--- src/rtl/sram_1r1w_ctrl.sv ---
// Requester-side controller for a 1R1W SRAM macro: post-reset zero fill,
// decoupled read/write ports, write-to-read bypass and a held read response.
module sram_1r1w_ctrl #(
  parameter int DEPTH   = 128,
  parameter int ADDR_W  = 7,
  parameter int WIDTH   = 51,
  parameter bit INIT_EN = 1'b1
) (
  input  logic              clock,
  input  logic              reset_n,
  input  logic              r_req_valid,
  output logic              r_req_ready,
  input  logic [ADDR_W-1:0] r_req_addr,
  output logic              r_resp_valid,
  output logic [WIDTH-1:0]  r_resp_data,
  input  logic              w_req_valid,
  output logic              w_req_ready,
  input  logic [ADDR_W-1:0] w_req_addr,
  input  logic [WIDTH-1:0]  w_req_data,
  output logic              init_done,
  output logic              sram_r_en,
  output logic [ADDR_W-1:0] sram_r_addr,
  input  logic [WIDTH-1:0]  sram_r_data,
  output logic              sram_w_en,
  output logic [ADDR_W-1:0] sram_w_addr,
  output logic [WIDTH-1:0]  sram_w_data
);

  typedef enum logic [0:0] {
    ST_INIT  = 1'b0,
    ST_READY = 1'b1
  } state_t;

  state_t            state_r;
  logic [ADDR_W-1:0] init_cnt_r;
  logic              init_done_r;
  logic              resp_valid_r;
  logic              bypass_r;
  logic [WIDTH-1:0]  bypass_data_r;
  logic [WIDTH-1:0]  hold_r;

  logic              ready_s;
  logic              init_wr_s;
  logic              r_fire_s;
  logic              w_fire_s;
  logic [WIDTH-1:0]  resp_data_s;

  // Everything is gated by reset_n so the macro sees no enables while reset is held.
  assign ready_s   = reset_n && (state_r == ST_READY);
  assign init_wr_s = reset_n && (state_r == ST_INIT);
  assign r_fire_s  = ready_s && r_req_valid;
  assign w_fire_s  = ready_s && w_req_valid;

  assign r_req_ready  = ready_s;
  assign w_req_ready  = ready_s;
  assign r_resp_valid = reset_n && resp_valid_r;
  assign r_resp_data  = reset_n ? resp_data_s : {WIDTH{1'b0}};
  assign init_done    = reset_n && (init_done_r || (INIT_EN == 1'b0));

  // Macro port drive and response data selection.
  always_comb begin
    sram_w_en   = 1'b0;
    sram_w_addr = {ADDR_W{1'b0}};
    sram_w_data = {WIDTH{1'b0}};
    sram_r_en   = 1'b0;
    sram_r_addr = {ADDR_W{1'b0}};
    resp_data_s = hold_r;
    if (init_wr_s) begin
      sram_w_en   = 1'b1;
      sram_w_addr = init_cnt_r;
    end else if (w_fire_s) begin
      sram_w_en   = 1'b1;
      sram_w_addr = w_req_addr;
      sram_w_data = w_req_data;
    end else begin
      sram_w_en   = 1'b0;
    end
    if (r_fire_s) begin
      sram_r_en   = 1'b1;
      sram_r_addr = r_req_addr;
    end else begin
      sram_r_en   = 1'b0;
    end
    // Response cycle: the bypass wins over the macro, whose read saw the old data.
    if (resp_valid_r) begin
      if (bypass_r) begin
        resp_data_s = bypass_data_r;
      end else begin
        resp_data_s = sram_r_data;
      end
    end else begin
      resp_data_s = hold_r;
    end
  end

  // Clear sequencer, response pipeline, bypass capture and hold register.
  always_ff @(posedge clock) begin
    if (!reset_n) begin
      state_r       <= INIT_EN ? ST_INIT : ST_READY;
      init_cnt_r    <= {ADDR_W{1'b0}};
      init_done_r   <= 1'b0;
      resp_valid_r  <= 1'b0;
      bypass_r      <= 1'b0;
      bypass_data_r <= {WIDTH{1'b0}};
      hold_r        <= {WIDTH{1'b0}};
    end else begin
      case (state_r)
        ST_INIT: begin
          init_cnt_r <= init_cnt_r + ADDR_W'(1);
          if (init_cnt_r == ADDR_W'(DEPTH - 1)) begin
            state_r     <= ST_READY;
            init_done_r <= 1'b1;
          end
        end
        ST_READY: begin
          state_r <= ST_READY;
        end
        default: begin
          state_r <= ST_READY;
        end
      endcase
      resp_valid_r <= r_fire_s;
      bypass_r     <= r_fire_s && w_fire_s && (r_req_addr == w_req_addr);
      if (r_fire_s && w_fire_s) begin
        bypass_data_r <= w_req_data;
      end
      if (resp_valid_r) begin
        hold_r <= resp_data_s;
      end
    end
  end

endmodule

--- config.mk ---
export PLATFORM = ihp-sg13g2
export DESIGN_NAME = sram_1r1w_ctrl
export DESIGN_NICKNAME = d
export VERILOG_FILES = /design/src/rtl/sram_1r1w_ctrl.sv
export SDC_FILE = /design/constraint.sdc
export NUM_CORES = 1
export LEC_CHECK = 0
export ABC_AREA = 1
export BUFFER_PORTS_ARGS = -buffer_cell sg13g2_buf_2
export CAP_MARGIN = 10
export CORE_ASPECT_RATIO = 0.8
export CORE_MARGIN = 25
export CORE_UTILIZATION = 40
export CTS_BUF_LIST = sg13g2_buf_4
export CTS_CLUSTER_DIAMETER = 50
export DETAILED_ROUTE_END_ITERATION = 8
export PLACE_DENSITY = 0.63
export SLEW_MARGIN = 20
export SYNTH_ARGS = -nofsm -noshare
export SYNTH_HDL_FRONTEND = slang
export SYNTH_SLANG_ARGS = --single-unit
--- constraint.sdc ---
create_clock -name clock -period 1.2 [get_ports clock]
set_input_delay 0.12 -clock clock [delete_from_list [all_inputs] [get_ports clock]]
set_output_delay 0.12 -clock clock [all_outputs]
set_load 0.03 [all_outputs]
==> reports/summary.log, run 1 <==
INFO  floorplan      num_rows=39
INFO  worst_setup_path crit_path_kind=register to output port
INFO  run            timing.max_cap.violations=0
INFO  placed_design  hpwlAfterDp=25500um
INFO  power_and_ir_drop intPower=7.01mW
INFO  global_route   initial_antenna_violation_count=0
INFO  detailed_routing metal4WireLength=1370um
INFO  cells_and_area insertedDiodeCount=0
INFO  cts            clk_root_buffer_cell=sg13g2_buf_4
INFO  cells_and_area fraction_of_layout_cells_with_a_size_suffix_above_1=45.6%
INFO  power_and_ir_drop clkPwrFrac=31.5%
INFO  synth          number_of_warning_messages_in_the_yosys_log=1
INFO  cells_and_area multi_input_area=0.00590sqmm
INFO  worst_setup_path end_kind=output port
INFO  worst_setup_path required=1080ps
INFO  min_path       hold_depth=5
INFO  cts            clk_path_buf_depth=3
INFO  cts            cts-buffers-inserted=49
INFO  worst_setup_path cpMaxStageDelayCell=sg13g2_dfrbpq_2
INFO  synth          synth_largest_type_area_fraction=47.9%
INFO  min_path       worstHoldPathType=input pin to register
INFO  cts            worst_skew_pair.late_latency=390ps
INFO  synth          yosys.area.top_type=sg13g2_dfrbpq_1
INFO  floorplan      floorplan.core_area=0.0279sqmm
INFO  timing         setup_repair_after_global_routing_missed_its_margin=yes
INFO  cells_and_area fill_cells=1093
INFO  synth          synthesis.area=0.0116sqmm
INFO  timing         hold-worst-slack=37.0ps
INFO  timing         period_minus_slack=1360ps
INFO  worst_setup_path worst-r2r-setup-slack=-110ps
INFO  timing         drv_fanout=1
INFO  power_and_ir_drop cellPowerDensity=394mW/mm^2
INFO  floorplan      ios=242
INFO  worst_setup_path slowest_delay=200ps
INFO  detailed_routing vias=7542
INFO  detailed_routing detail-route-antenna-nets=0
INFO  worst_setup_path path_cells=nand2_2 > inv_4 > nand2_2 > buf_8 > buf_16 > buf_16 > nor2b_1 > buf_2
INFO  detailed_routing drt-vias-per-instance=5.32
INFO  timing         final_critical_path_setup_slack=-157ps
INFO  worst_setup_path critPathLaunch=state_r
INFO  cts            clock_sinks=113
INFO  placed_design  dpl_cell_area=0.0148sqmm
INFO  detailed_routing drt_drc_violations_left=0
INFO  timing         drv_slew=0
INFO  worst_setup_path timing.critical_path.fanout_max=7
INFO  cts            worst_setup_hold_path_clk_slew=40ps
INFO  worst_setup_path total_buffers_and_inverters_traversed_by_the_critical_path=5
INFO  worst_setup_path worst_ep_arrival_time=1240ps
INFO  timing         tightestPinTransition=245ps
INFO  cells_and_area post_synthesis_to_final_layout_area_growth=85.5%
INFO  power_and_ir_drop combinationalPowerShare=8.0%
INFO  detailed_routing wl_metal2=22300um
INFO  synth          syn-mean-instance-area=15.8squm
INFO  worst_setup_path crit_cells=8
INFO  floorplan      taps_inserted=0
INFO  cts            h-tree-depth=5
INFO  timing         worst_skew=11.8ps
INFO  detailed_routing metal3_wirelength=15900um
INFO  synth          netlist_top_cells_area=sg13g2_dfrbpq_1 48%, sg13g2_a21oi_1 12%, sg13g2_nor3_2 7.1%
INFO  power_and_ir_drop peakVddDrop=7130uV
INFO  global_route   grt_first_pass_wirelength=55800um
INFO  status         outcome=finished with violations
INFO  floorplan      floorplan.initialDensity=41.4%
INFO  synth          yosysUniqueCellTypes=22
INFO  worst_setup_path worst_path_dominant_cell_family=buffers and inverters
INFO  floorplan      design.die.area=0.0485sqmm
INFO  timing         timing.final.setup_violations=118
INFO  timing         fmax=737MHz
INFO  power_and_ir_drop power_leakage=657nW
INFO  worst_setup_path reg2regPathDepth=12
INFO  synth          synth-seq-cells=113
INFO  cells_and_area final_nets=1524
INFO  global_route   via_count_of_the_first_global_routing_pass=7675
INFO  placed_design  place.port_buffers=241
INFO  synth          ys_seq_area_share=47.9%
INFO  cells_and_area seqCellArea=0.00554sqmm
INFO  power_and_ir_drop switching_power=1.42mW
INFO  floorplan      die_w=240um
INFO  worst_setup_path startpoint_type=register
INFO  detailed_routing finalWirelength=39500um
INFO  global_route   grtUsageTotal=10.0%
INFO  timing         finalCritPeriodShare=113%
INFO  detailed_routing drt_iter0_markers=535
INFO  global_route   maximum_number_of_pins_on_one_net_before_global_route_repair=17
INFO  global_route   globalRoute.totalOverflow=0
INFO  cells_and_area layout.cell_area.non_filler=0.0214sqmm
INFO  cts            tritoncts_clock_tree=built
INFO  placed_design  place.gp.congestion=0.584
INFO  worst_setup_path timing.rr.end=hold_r[14]
INFO  power_and_ir_drop swShare=16.9%
INFO  floorplan      dieHeight=202um
INFO  worst_setup_path setup.worst_path.end=sram_w_data[17]
INFO  power_and_ir_drop power_frac_seq=60.5%
INFO  synth          synthesis.instances=729
INFO  timing         timing.slew.headroom=90.2%
INFO  detailed_routing drt_first_pass_iters=5
INFO  worst_setup_path rr_startpoint=resp_valid_r
INFO  detailed_routing routed_wire_length_per_instance=27.9um
INFO  status         violations=fanout limit, setup timing
INFO  timing         final-hold-violation-count=0
worst min-delay path by stage:
stage | from | endpoint | slack [ps]
floorplan | sram_r_data[0] | hold_r[0] | 240
global placement | init_done_r | init_done_r | 280
detailed placement | init_done_r | init_done_r | 290
CTS | r_req_addr[1] | bypass_r | 5
global route | r_req_addr[0] | bypass_r | 10
finish | r_req_addr[0] | bypass_r | 40
state kept, by name (all words and copies together), names as in the netlist:
| register | cells |
|---|---|
| resp_valid_r | 1 |
| state_r | 1 |
| bypass_r | 1 |
| init_done_r | 1 |
| bypass_data_r | 51 |
| init_cnt_r | 7 |
| hold_r | 51 |
synth_stat cells (all sizes together):
master,instances
nand4,1
nor2,62
a21oi,156
nand3,3
xnor2,4
nand2,77
nor2b,61
o21ai,62
nand3b,1
nor3,107
tiehi,1
buf,59
inv,22
dfrbpq,113
worst register-to-register path, stage by stage, from the launching register on:
cell and delay [ps]:
sg13g2_dfrbpq_2 240, sg13g2_buf_8 130, sg13g2_buf_16 90, sg13g2_o21ai_1 140
sg13g2_buf_1 100, sg13g2_buf_1 70, sg13g2_buf_1 70, sg13g2_buf_1 60
sg13g2_buf_1 60, sg13g2_buf_1 60, sg13g2_buf_1 60, sg13g2_buf_1 70
sg13g2_a21oi_1 40
layout by cell type, fill, tap and decap left out, drive strengths merged:
master       count
a21oi          156
buf            516
dfrbpq         113
dlygate4sd3    104
inv             37
nand2           77
nand3            3
nand3b           1
nand4            1
nor2            62
nor2b           61
nor3           107
o21ai           62
tiehi          113
xnor2            4
power groups by stage:
stage / Clock, mW / Sequential (mW) / Combinational (mW)
6_report: 2.66 / 5.10 / 0.678
5_1_grt: 2.86 / 5.10 / 0.722
4_1_cts: 2.65 / 5.10 / 0.616
3_5_place_dp: 0 / 5.16 / 0.401
3_3_place_gp: 0 / 5.16 / 0.399
2_1_floorplan: 0 / 5.16 / 0.196
logic make-up after synthesis:
group,count (synthesis),share of synthesized area [%]
AND/OR/NAND/NOR,312,27.2
AO/OA/AOI/OAI,218,17.1
flip-flops,113,47.9
buffers and inverters,81,7.18
XOR/XNOR,4,0.503
other,1,0.0628
through the flow:
| stage | worst slack (ps) | total power, mW | util (%) | instances | TNS (ps) |
|---|---|---|---|---|---|
| floorplan | 181 | 5.35 | - | 841 | 0 |
| global placement | 131 | 5.55 | 53.1 | 1125 | 0 |
| detailed placement | 95.9 | 5.56 | 53.1 | 1125 | 0 |
| CTS | -159 | 8.37 | 72.9 | 1424 | -13490 |
| global route | -276 | 8.68 | 76.8 | 1417 | -22350 |
| finish | -157 | 8.44 | 76.8 | 1417 | -10130 |
routing by layer:
layer | part of all wire (%) | up-vias | GRT usage [%]
Metal1 | - | 3834 | -
Metal5 | 0 | - | 0
Metal3 | 40 | 222 | 15.3
Metal4 | 3.5 | 0 | 0.124
Metal2 | 56 | 3486 | 25.8
what timing repair did:
action / in CTS / in global routing
setup buffers: 136 / 30
hold buffers: 101 / 3
endpoints found under the setup margin: 118 / 181
endpoints found under the hold margin: 101 / 2
gates resized for setup: 286 / 184
pin swaps: 60 / 27
layout make-up:
cell class / count / area share (%)
Timing Repair Buffer: 571 / 38.3
Multi-Input combinational cell: 534 / 27.6
Clock buffer: 49 / 3.32
Tie cell: 113 / 3.83
Inverter: 22 / 0.737
Clock inverter: 15 / 0.381
Sequential cell: 113 / 25.9
No activity file was read; power rests on OpenSTA's default activity.
==> run 2: changes to the inputs <==
PLACE_DENSITY = 0.66   (was 0.63)
==> run 2 against run 1 <==
The flow still finishes with violations (fanout limit, setup timing). Clock-buffer cell count unchanged. Core utilization decreased by 0.40 points. Die area unchanged. Final cell count decreased by 3.0%. Total power increased by 0.32%.
==> reports/summary.log, run 2 (synthesized netlist as in run 1, its figures left out) <==
INFO  detailed_routing drt_first_pass_iters=5 [unchanged]
INFO  timing         period_minus_slack=1410ps [+54.8 ps]
INFO  power_and_ir_drop peakVddDrop=5030uV [-29%]
INFO  floorplan      floorplan.core_area=0.0279sqmm [unchanged]
INFO  worst_setup_path startpoint_type=register
INFO  min_path       min-delay-start=r_req_addr[3]
INFO  global_route   via_count_of_the_first_global_routing_pass=7322 [-4.6%]
INFO  global_route   maximum_number_of_pins_on_one_net_before_global_route_repair=17 [unchanged]
INFO  power_and_ir_drop swShare=17.1% [+0.21 points]
INFO  detailed_routing finalWirelength=39000um [-1.3%]
INFO  cts            clk_root_buffer_cell=sg13g2_buf_4
INFO  min_path       endpoint_worst_hold=bypass_r
INFO  floorplan      num_rows=39 [unchanged]
INFO  cells_and_area post_synthesis_to_final_layout_area_growth=84.5%
INFO  floorplan      ios=242 [unchanged]
INFO  cells_and_area fraction_of_layout_cells_with_a_size_suffix_above_1=47.3% [+1.7 points]
INFO  global_route   globalRoute.totalOverflow=0 [unchanged]
INFO  min_path       worstHoldPathType=input pin to register
INFO  worst_setup_path critPathLaunch=resp_valid_r
INFO  power_and_ir_drop intPower=7.02mW [about the same]
INFO  worst_setup_path timing.critical_path.fanout_max=6 [-1]
INFO  timing         tightestPinTransition=291ps [+46.3 ps]
INFO  power_and_ir_drop cellPowerDensity=397mW/mm^2 [+0.85%]
INFO  status         outcome=finished with violations
INFO  cells_and_area mostFrequentLayoutCells=174 x sg13g2_buf_2, 113 x sg13g2_tiehi, 110 x sg13g2_dfrbpq_1, 104 x sg13g2_dlygate4sd3_1, 103 x sg13g2_buf_1
INFO  power_and_ir_drop power_leakage=665nW [+1.3%]
INFO  timing         final-hold-violation-count=0 [unchanged]
INFO  placed_design  place.port_buffers=241 [unchanged]
INFO  power_and_ir_drop switching_power=1.44mW [+1.6%]
INFO  detailed_routing drt_drc_violations_left=0 [unchanged]
INFO  global_route   grt_first_pass_wirelength=52900um [-5.1%]
INFO  timing         fmax=708MHz [-3.9%]
INFO  timing         drv_fanout=1 [unchanged]
INFO  timing         timing.slew.headroom=88.4% [-1.8 points]
INFO  global_route   groute.layer.metal3.usage=14.8% [-0.47 points]
INFO  min_path       hold_depth=5 [unchanged]
INFO  timing         finalCritPeriodShare=118% [+4.6 points]
INFO  detailed_routing vias=7358 [-2.4%]
INFO  timing         drv_slew=0 [unchanged]
INFO  power_and_ir_drop combinationalPowerShare=8.1% [about the same]
INFO  worst_setup_path worst-r2r-setup-slack=-70ps [+40 ps]
INFO  floorplan      die_w=240um [unchanged]
INFO  cts            tritoncts_clock_tree=built
INFO  cts            worst_skew_pair.late_latency=390ps [about the same]
INFO  worst_setup_path required=1080ps [about the same]
INFO  timing         timing.final.setup_violations=113 [-4.2%]
INFO  floorplan      dieHeight=202um [unchanged]
INFO  timing         setup_repair_after_global_routing_missed_its_margin=yes
INFO  placed_design  place_ws=11.6ps [-84.3 ps]
INFO  power_and_ir_drop clkPwrFrac=31.6% [about the same]
INFO  cts            h-tree-depth=5 [unchanged]
INFO  cells_and_area insertedDiodeCount=0 [unchanged]
INFO  cells_and_area finalCoreUtilization=76.4% [-0.40 points]
INFO  worst_setup_path timing.rr.end=hold_r[26]
INFO  global_route   initial_antenna_violation_count=0 [unchanged]
INFO  placed_design  place.gp.congestion=0.593 [+1.5%]
INFO  detailed_routing metal3_wirelength=15600um [-1.9%]
INFO  floorplan      floorplan.initialDensity=41.4% [unchanged]
INFO  cts            clk_path_buf_depth=3 [unchanged]
INFO  floorplan      taps_inserted=0 [unchanged]
INFO  worst_setup_path worst_ep_arrival_time=1290ps [+50 ps]
INFO  detailed_routing wl_metal2=22500um [+1.2%]
INFO  cts            clock_sinks=113 [unchanged]
INFO  global_route   grtUsageTotal=9.51% [-0.52 points]
INFO  detailed_routing routed_wire_length_per_instance=28.4um [+1.7%]
INFO  detailed_routing drt_iter0_markers=398 [-26%]
INFO  cells_and_area final_nets=1482 [-2.8%]
INFO  timing         final_critical_path_setup_slack=-211ps [-54.8 ps]
INFO  power_and_ir_drop power_frac_seq=60.3% [-0.2 points]
INFO  worst_setup_path rr_startpoint=bypass_r
INFO  run            timing.max_cap.violations=0 [unchanged]
INFO  worst_setup_path crit_path_kind=register to output port
INFO  worst_setup_path reg2regPathDepth=11 [-1]
INFO  cells_and_area layout_commonest_cell=sg13g2_buf_2
INFO  floorplan      design.die.area=0.0485sqmm [unchanged]
INFO  detailed_routing drt-vias-per-instance=5.35 [+0.54%]
INFO  cts            worst_setup_hold_path_clk_slew=40ps [about the same]
INFO  cts            cts-buffers-inserted=49 [unchanged]
INFO  detailed_routing metal4WireLength=870um [-37%]
INFO  status         violations=fanout limit, setup timing
INFO  global_route   global_routing_usage_on_metal4=0.0972% [-0.026 points]
INFO  global_route   gr-max-usage-layer=Metal2
INFO  detailed_routing detail-route-antenna-nets=0 [unchanged]
INFO  global_route   use_metal2=24.1% [-1.7 points]
INFO  placed_design  hpwlAfterDp=25300um [-0.72%]
INFO  cells_and_area top_regs=bypass_data_r (51), hold_r (51), init_cnt_r (7)
INFO  cells_and_area fill_cells=1103 [+0.91%]
INFO  worst_setup_path end_kind=output port
INFO  timing         worst_skew=14.5ps [+2.67 ps]
-- run 2: worst max-delay path by stage --
stage                              to  cells after the start  slack, ps
CTS                    sram_w_addr[2]                      8       -140
global placement      r_resp_data[27]                      6         50
finish                r_resp_data[25]                      6       -210
floorplan              sram_r_addr[0]                      4        180
global route          r_resp_data[25]                      6       -300
detailed placement  bypass_data_r[46]                      9         10
-- run 2: routing by layer --
layer,share of wire [%],vias to the layer above
Metal2,58,3452
Metal5,0.0051,-
Metal3,40,163
Metal4,2.2,2
Metal1,-,3741
-- run 2: critical path, cell delays in order, from the launching register on --
cell and delay [ps]:
sg13g2_dfrbpq_2 230, sg13g2_buf_8 100, sg13g2_buf_16 80, sg13g2_buf_16 70, sg13g2_o21ai_1 180, sg13g2_a21oi_1 90, sg13g2_buf_2 140
-- run 2: power groups by stage --
stage	clock network, mW	logic (mW)	registers (mW)
4_1_cts	2.67	0.624	5.10
6_report	2.67	0.687	5.10
5_1_grt	2.90	0.731	5.10
3_5_place_dp	0	0.402	5.16
3_3_place_gp	0	0.398	5.16
2_1_floorplan	0	0.196	5.16
-- run 2: timing repair --
| action | 4_1_cts | 5_1_grt |
|---|---|---|
| hold buffers | 101 | 3 |
| setup buffers | 52 | 53 |
| resized for setup | 280 | 230 |
| gates cloned | 0 | 0 |
| pin swaps | 41 | 46 |
| setup endpoints to repair | 118 | 133 |
| endpoints found under the hold margin | 101 | 3 |
-- run 2: cell type report --
class | count | area (sq um) | area share, %
tie | 113 | 820 | 3.85
clock inverter | 15 | 81.6 | 0.383
timing repair buffer | 529 | 8050 | 37.8
inverter | 22 | 161 | 0.758
multi-input combinational | 534 | 5950 | 27.9
sequential | 113 | 5540 | 26.0
clock buffer | 49 | 711 | 3.34
-- run 2: metrics by stage --
| stage | total power [mW] | setup TNS [ps] | cell area (sq um) | std cells | hold slack, ps |
|---|---|---|---|---|---|
| 2_1_floorplan | 5.35 | 0 | 12400 | 841 | 244 |
| 5_1_grt | 8.73 | -23980 | 21300 | 1375 | 4.66 |
| 3_5_place_dp | 5.56 | 0 | 14700 | 1119 | 289 |
| 3_3_place_gp | 5.55 | 0 | 14700 | 1119 | 282 |
| 4_1_cts | 8.39 | -10240 | 19300 | 1336 | 1.72 |
| 6_report | 8.46 | -11790 | 21300 | 1375 | 22.3 |
==> run 3: changes to the inputs <==
PLACE_DENSITY = 0.76   (was 0.66)
==> run 3 against run 2 <==
The flow still finishes with violations (fanout limit, setup timing). Final area grew 2.8%. Via count grew 10%. Global-route usage grew 1.4 points. Sequential cell count is the same. First-iteration DRC count grew 62%. Clock-buffer cell count is the same. Worst hold slack gained 17 ps. Clock skew grew 2.1 ps. Non-clock buffer count grew 51. Die area is the same. Final cell count grew 3.7%.
==> reports/summary.log, run 3 (synthesized netlist as in run 1, its figures left out) <==
INFO  detailed_routing routed_wire_length_per_instance=31.8um [+12%]
INFO  run            timing.max_cap.violations=0 [unchanged]
INFO  floorplan      die_w=240um [unchanged]
INFO  timing         drv_fanout=1 [unchanged]
INFO  timing         final-hold-violation-count=0 [unchanged]
INFO  cells_and_area top_regs=bypass_data_r (51), hold_r (51), init_cnt_r (7)
INFO  detailed_routing metal3_wirelength=16600um [+6.2%]
INFO  global_route   grt_first_pass_wirelength=60300um [+14%]
INFO  worst_setup_path crit_path_kind=register to output port
INFO  global_route   initial_antenna_violation_count=0 [unchanged]
INFO  worst_setup_path startpoint_type=register
INFO  timing         fmax=728MHz [+2.7%]
INFO  power_and_ir_drop swShare=17.8% [+0.69 points]
INFO  cts            h-tree-depth=5 [unchanged]
INFO  timing         setup_repair_after_global_routing_missed_its_margin=yes
INFO  global_route   gr-max-usage-layer=Metal2
INFO  placed_design  dpl_cell_area=0.0148sqmm [+1.0%]
INFO  worst_setup_path worst-r2r-setup-slack=-160ps [-90 ps]
INFO  power_and_ir_drop intPower=7.02mW [about the same]
INFO  worst_setup_path timing.rr.end=hold_r[13]
INFO  power_and_ir_drop combinationalPowerShare=8.2% [about the same]
INFO  status         outcome=finished with violations
INFO  global_route   via_count_of_the_first_global_routing_pass=7894 [+7.8%]
INFO  timing         final_critical_path_setup_slack=-174ps [+37.0 ps]
INFO  min_path       endpoint_worst_hold=bypass_r
INFO  timing         timing.final.setup_violations=120 [+6.2%]
INFO  cts            clk_path_buf_depth=3 [unchanged]
INFO  min_path       worstHoldPathType=input pin to register
INFO  timing         timing.slew.headroom=89.6% [+1.2 points]
INFO  power_and_ir_drop peakVddDrop=8120uV [+62%]
INFO  worst_setup_path rr_startpoint=resp_valid_r
INFO  power_and_ir_drop power_frac_seq=59.7% [-0.6 points]
INFO  cells_and_area layout_commonest_cell=sg13g2_buf_2
INFO  global_route   globalRoute.totalOverflow=0 [unchanged]
INFO  worst_setup_path timing.critical_path.fanout_max=8 [+2]
INFO  timing         drv_slew=0 [unchanged]
INFO  floorplan      taps_inserted=0 [unchanged]
INFO  worst_setup_path reg2regPathDepth=14 [+3]
INFO  detailed_routing drt_drc_violations_left=0 [unchanged]
INFO  power_and_ir_drop power_leakage=652nW [-2.1%]
INFO  worst_setup_path end_kind=output port
INFO  global_route   maximum_number_of_pins_on_one_net_before_global_route_repair=17 [unchanged]
INFO  min_path       min-delay-start=r_req_addr[1]
INFO  floorplan      dieHeight=202um [unchanged]
INFO  detailed_routing vias=8118 [+10%]
INFO  timing         worst_skew=16.6ps [+2.10 ps]
INFO  placed_design  hpwlAfterDp=25900um [+2.3%]
INFO  worst_setup_path required=1080ps [about the same]
INFO  cells_and_area seqCellArea=0.00554sqmm [unchanged]
INFO  detailed_routing drt_iter0_markers=646 [+62%]
INFO  cells_and_area mostFrequentLayoutCells=171 x sg13g2_buf_2, 135 x sg13g2_buf_1, 130 x sg13g2_buf_8, 113 x sg13g2_tiehi, 110 x sg13g2_dfrbpq_1
INFO  floorplan      floorplan.core_area=0.0279sqmm [unchanged]
INFO  detailed_routing metal4WireLength=3020um [+250%]
INFO  status         violations=fanout limit, setup timing
INFO  cells_and_area insertedDiodeCount=0 [unchanged]
INFO  cells_and_area final_nets=1533 [+3.4%]
INFO  power_and_ir_drop switching_power=1.52mW [+5.0%]
INFO  cts            worst_setup_hold_path_clk_slew=40ps [about the same]
INFO  floorplan      num_rows=39 [unchanged]
INFO  timing         finalCritPeriodShare=115% [-3.1 points]
INFO  timing         period_minus_slack=1370ps [-37.0 ps]
INFO  global_route   use_metal2=29.2% [+5.1 points]
INFO  cells_and_area post_synthesis_to_final_layout_area_growth=89.6%
INFO  power_and_ir_drop cellPowerDensity=390mW/mm^2 [-1.8%]
INFO  min_path       hold_depth=5 [unchanged]
INFO  cells_and_area multi_input_area=0.00595sqmm [about the same]
INFO  detailed_routing detail-route-antenna-nets=0 [unchanged]
INFO  worst_setup_path worst_ep_arrival_time=1250ps [-40 ps]
INFO  floorplan      design.die.area=0.0485sqmm [unchanged]
INFO  cts            clk_root_buffer_cell=sg13g2_buf_4
INFO  cts            clock_sinks=113 [unchanged]
INFO  timing         tightestPinTransition=261ps [-30.3 ps]
INFO  placed_design  place.gp.congestion=0.591 [-0.24%]
INFO  cts            cts-buffers-inserted=49 [unchanged]
INFO  placed_design  numPlacedInstances=1126 [+0.63%]
INFO  cells_and_area layout.cell_area.non_filler=0.0219sqmm [+2.8%]
INFO  global_route   grtUsageTotal=10.9% [+1.4 points]
INFO  detailed_routing drt-vias-per-instance=5.69 [+6.4%]
INFO  cts            tritoncts_clock_tree=built
INFO  cells_and_area fraction_of_layout_cells_with_a_size_suffix_above_1=46.8% [-0.43 points]
INFO  placed_design  place.port_buffers=241 [unchanged]
INFO  floorplan      ios=242 [unchanged]
INFO  global_route   groute.layer.metal3.usage=15.3% [+0.46 points]
INFO  global_route   global_routing_usage_on_metal4=0.866% [+0.77 points]
INFO  cells_and_area stdcell_count=1426 [+3.7%]
INFO  detailed_routing wl_metal2=25800um [+14%]
INFO  floorplan      floorplan.initialDensity=41.4% [unchanged]
INFO  cells_and_area fill_cells=1004 [-9.0%]
INFO  detailed_routing drt_first_pass_iters=4 [-1]
INFO  timing         fin_tns_setup=-12350ps [-563 ps]
INFO  cts            worst_skew_pair.late_latency=400ps [about the same]
INFO  detailed_routing finalWirelength=45400um [+16%]
INFO  power_and_ir_drop clkPwrFrac=32.0% [+0.4 points]
run 3: cell types whose count changed in the layout (fill, tap and decap cells not counted), sizes merged:
cell / previous run / this run
buf: 474 / 526
dlygate4sd3: 104 / 103
run 3: cell type report:
class,instances,share of cell area [%]
repair buffers,580,39.5
clock inverters,15,0.373
tie cells,113,3.74
clock buffers,49,3.25
multi-input cells,534,27.2
flip-flops and latches,113,25.3
inverters,22,0.704
run 3: how the worst max path moves through the flow:
stage | slack, ps | endpoint | startpoint
CTS | -160 | sram_w_data[8] | state_r
global route | -290 | r_resp_data[30] | resp_valid_r
finish | -170 | r_resp_data[14] | resp_valid_r
detailed placement | 70 | bypass_data_r[49] | reset_n
floorplan | 180 | sram_r_addr[0] | state_r
global placement | 90 | r_resp_data[0] | resp_valid_r
run 3: timing repair:
item / in CTS / in global routing
setup buffers: 103 / 48
hold endpoints to repair: 101 / 2
gates resized for setup: 355 / 190
gates cloned: 0 / 0
pin swaps: 66 / 55
hold buffers: 102 / 2
setup endpoints to repair: 118 / 127
run 3: per-layer routing:
metal | part of all wire (%) | vias up
Metal1 | - | 3843
Metal2 | 57 | 3868
Metal3 | 36 | 400
Metal5 | 0.035 | -
Metal4 | 6.7 | 7
run 3: worst max-delay path: stages, from the launching register on:
cell and delay [ps]:
sg13g2_dfrbpq_2 210, sg13g2_buf_2 90, sg13g2_buf_8 100, sg13g2_buf_16 90
sg13g2_o21ai_1 180, sg13g2_a21oi_2 90, sg13g2_buf_8 100
run 3: power by group through the flow:
stage,Sequential [mW],Clock (mW),Combinational (mW)
after global routing,5.10,2.96,0.747
final,5.10,2.73,0.703
after CTS,5.10,2.69,0.624
after detailed placement,5.16,0,0.406
after floorplan,5.16,0,0.196
after global placement,5.16,0,0.402
run 3: through the flow:
step | utilization (%) | setup WS, ps | hold WS (ps) | total power, mW
2_1_floorplan | - | 181 | 244 | 5.35
3_3_place_gp | 53.1 | 90.5 | 276 | 5.56
3_5_place_dp | 53.1 | 70.3 | 295 | 5.56
4_1_cts | 73.6 | -164 | 7.04 | 8.41
5_1_grt | 78.6 | -291 | 13.0 | 8.80
6_report | 78.6 | -174 | 38.9 | 8.54
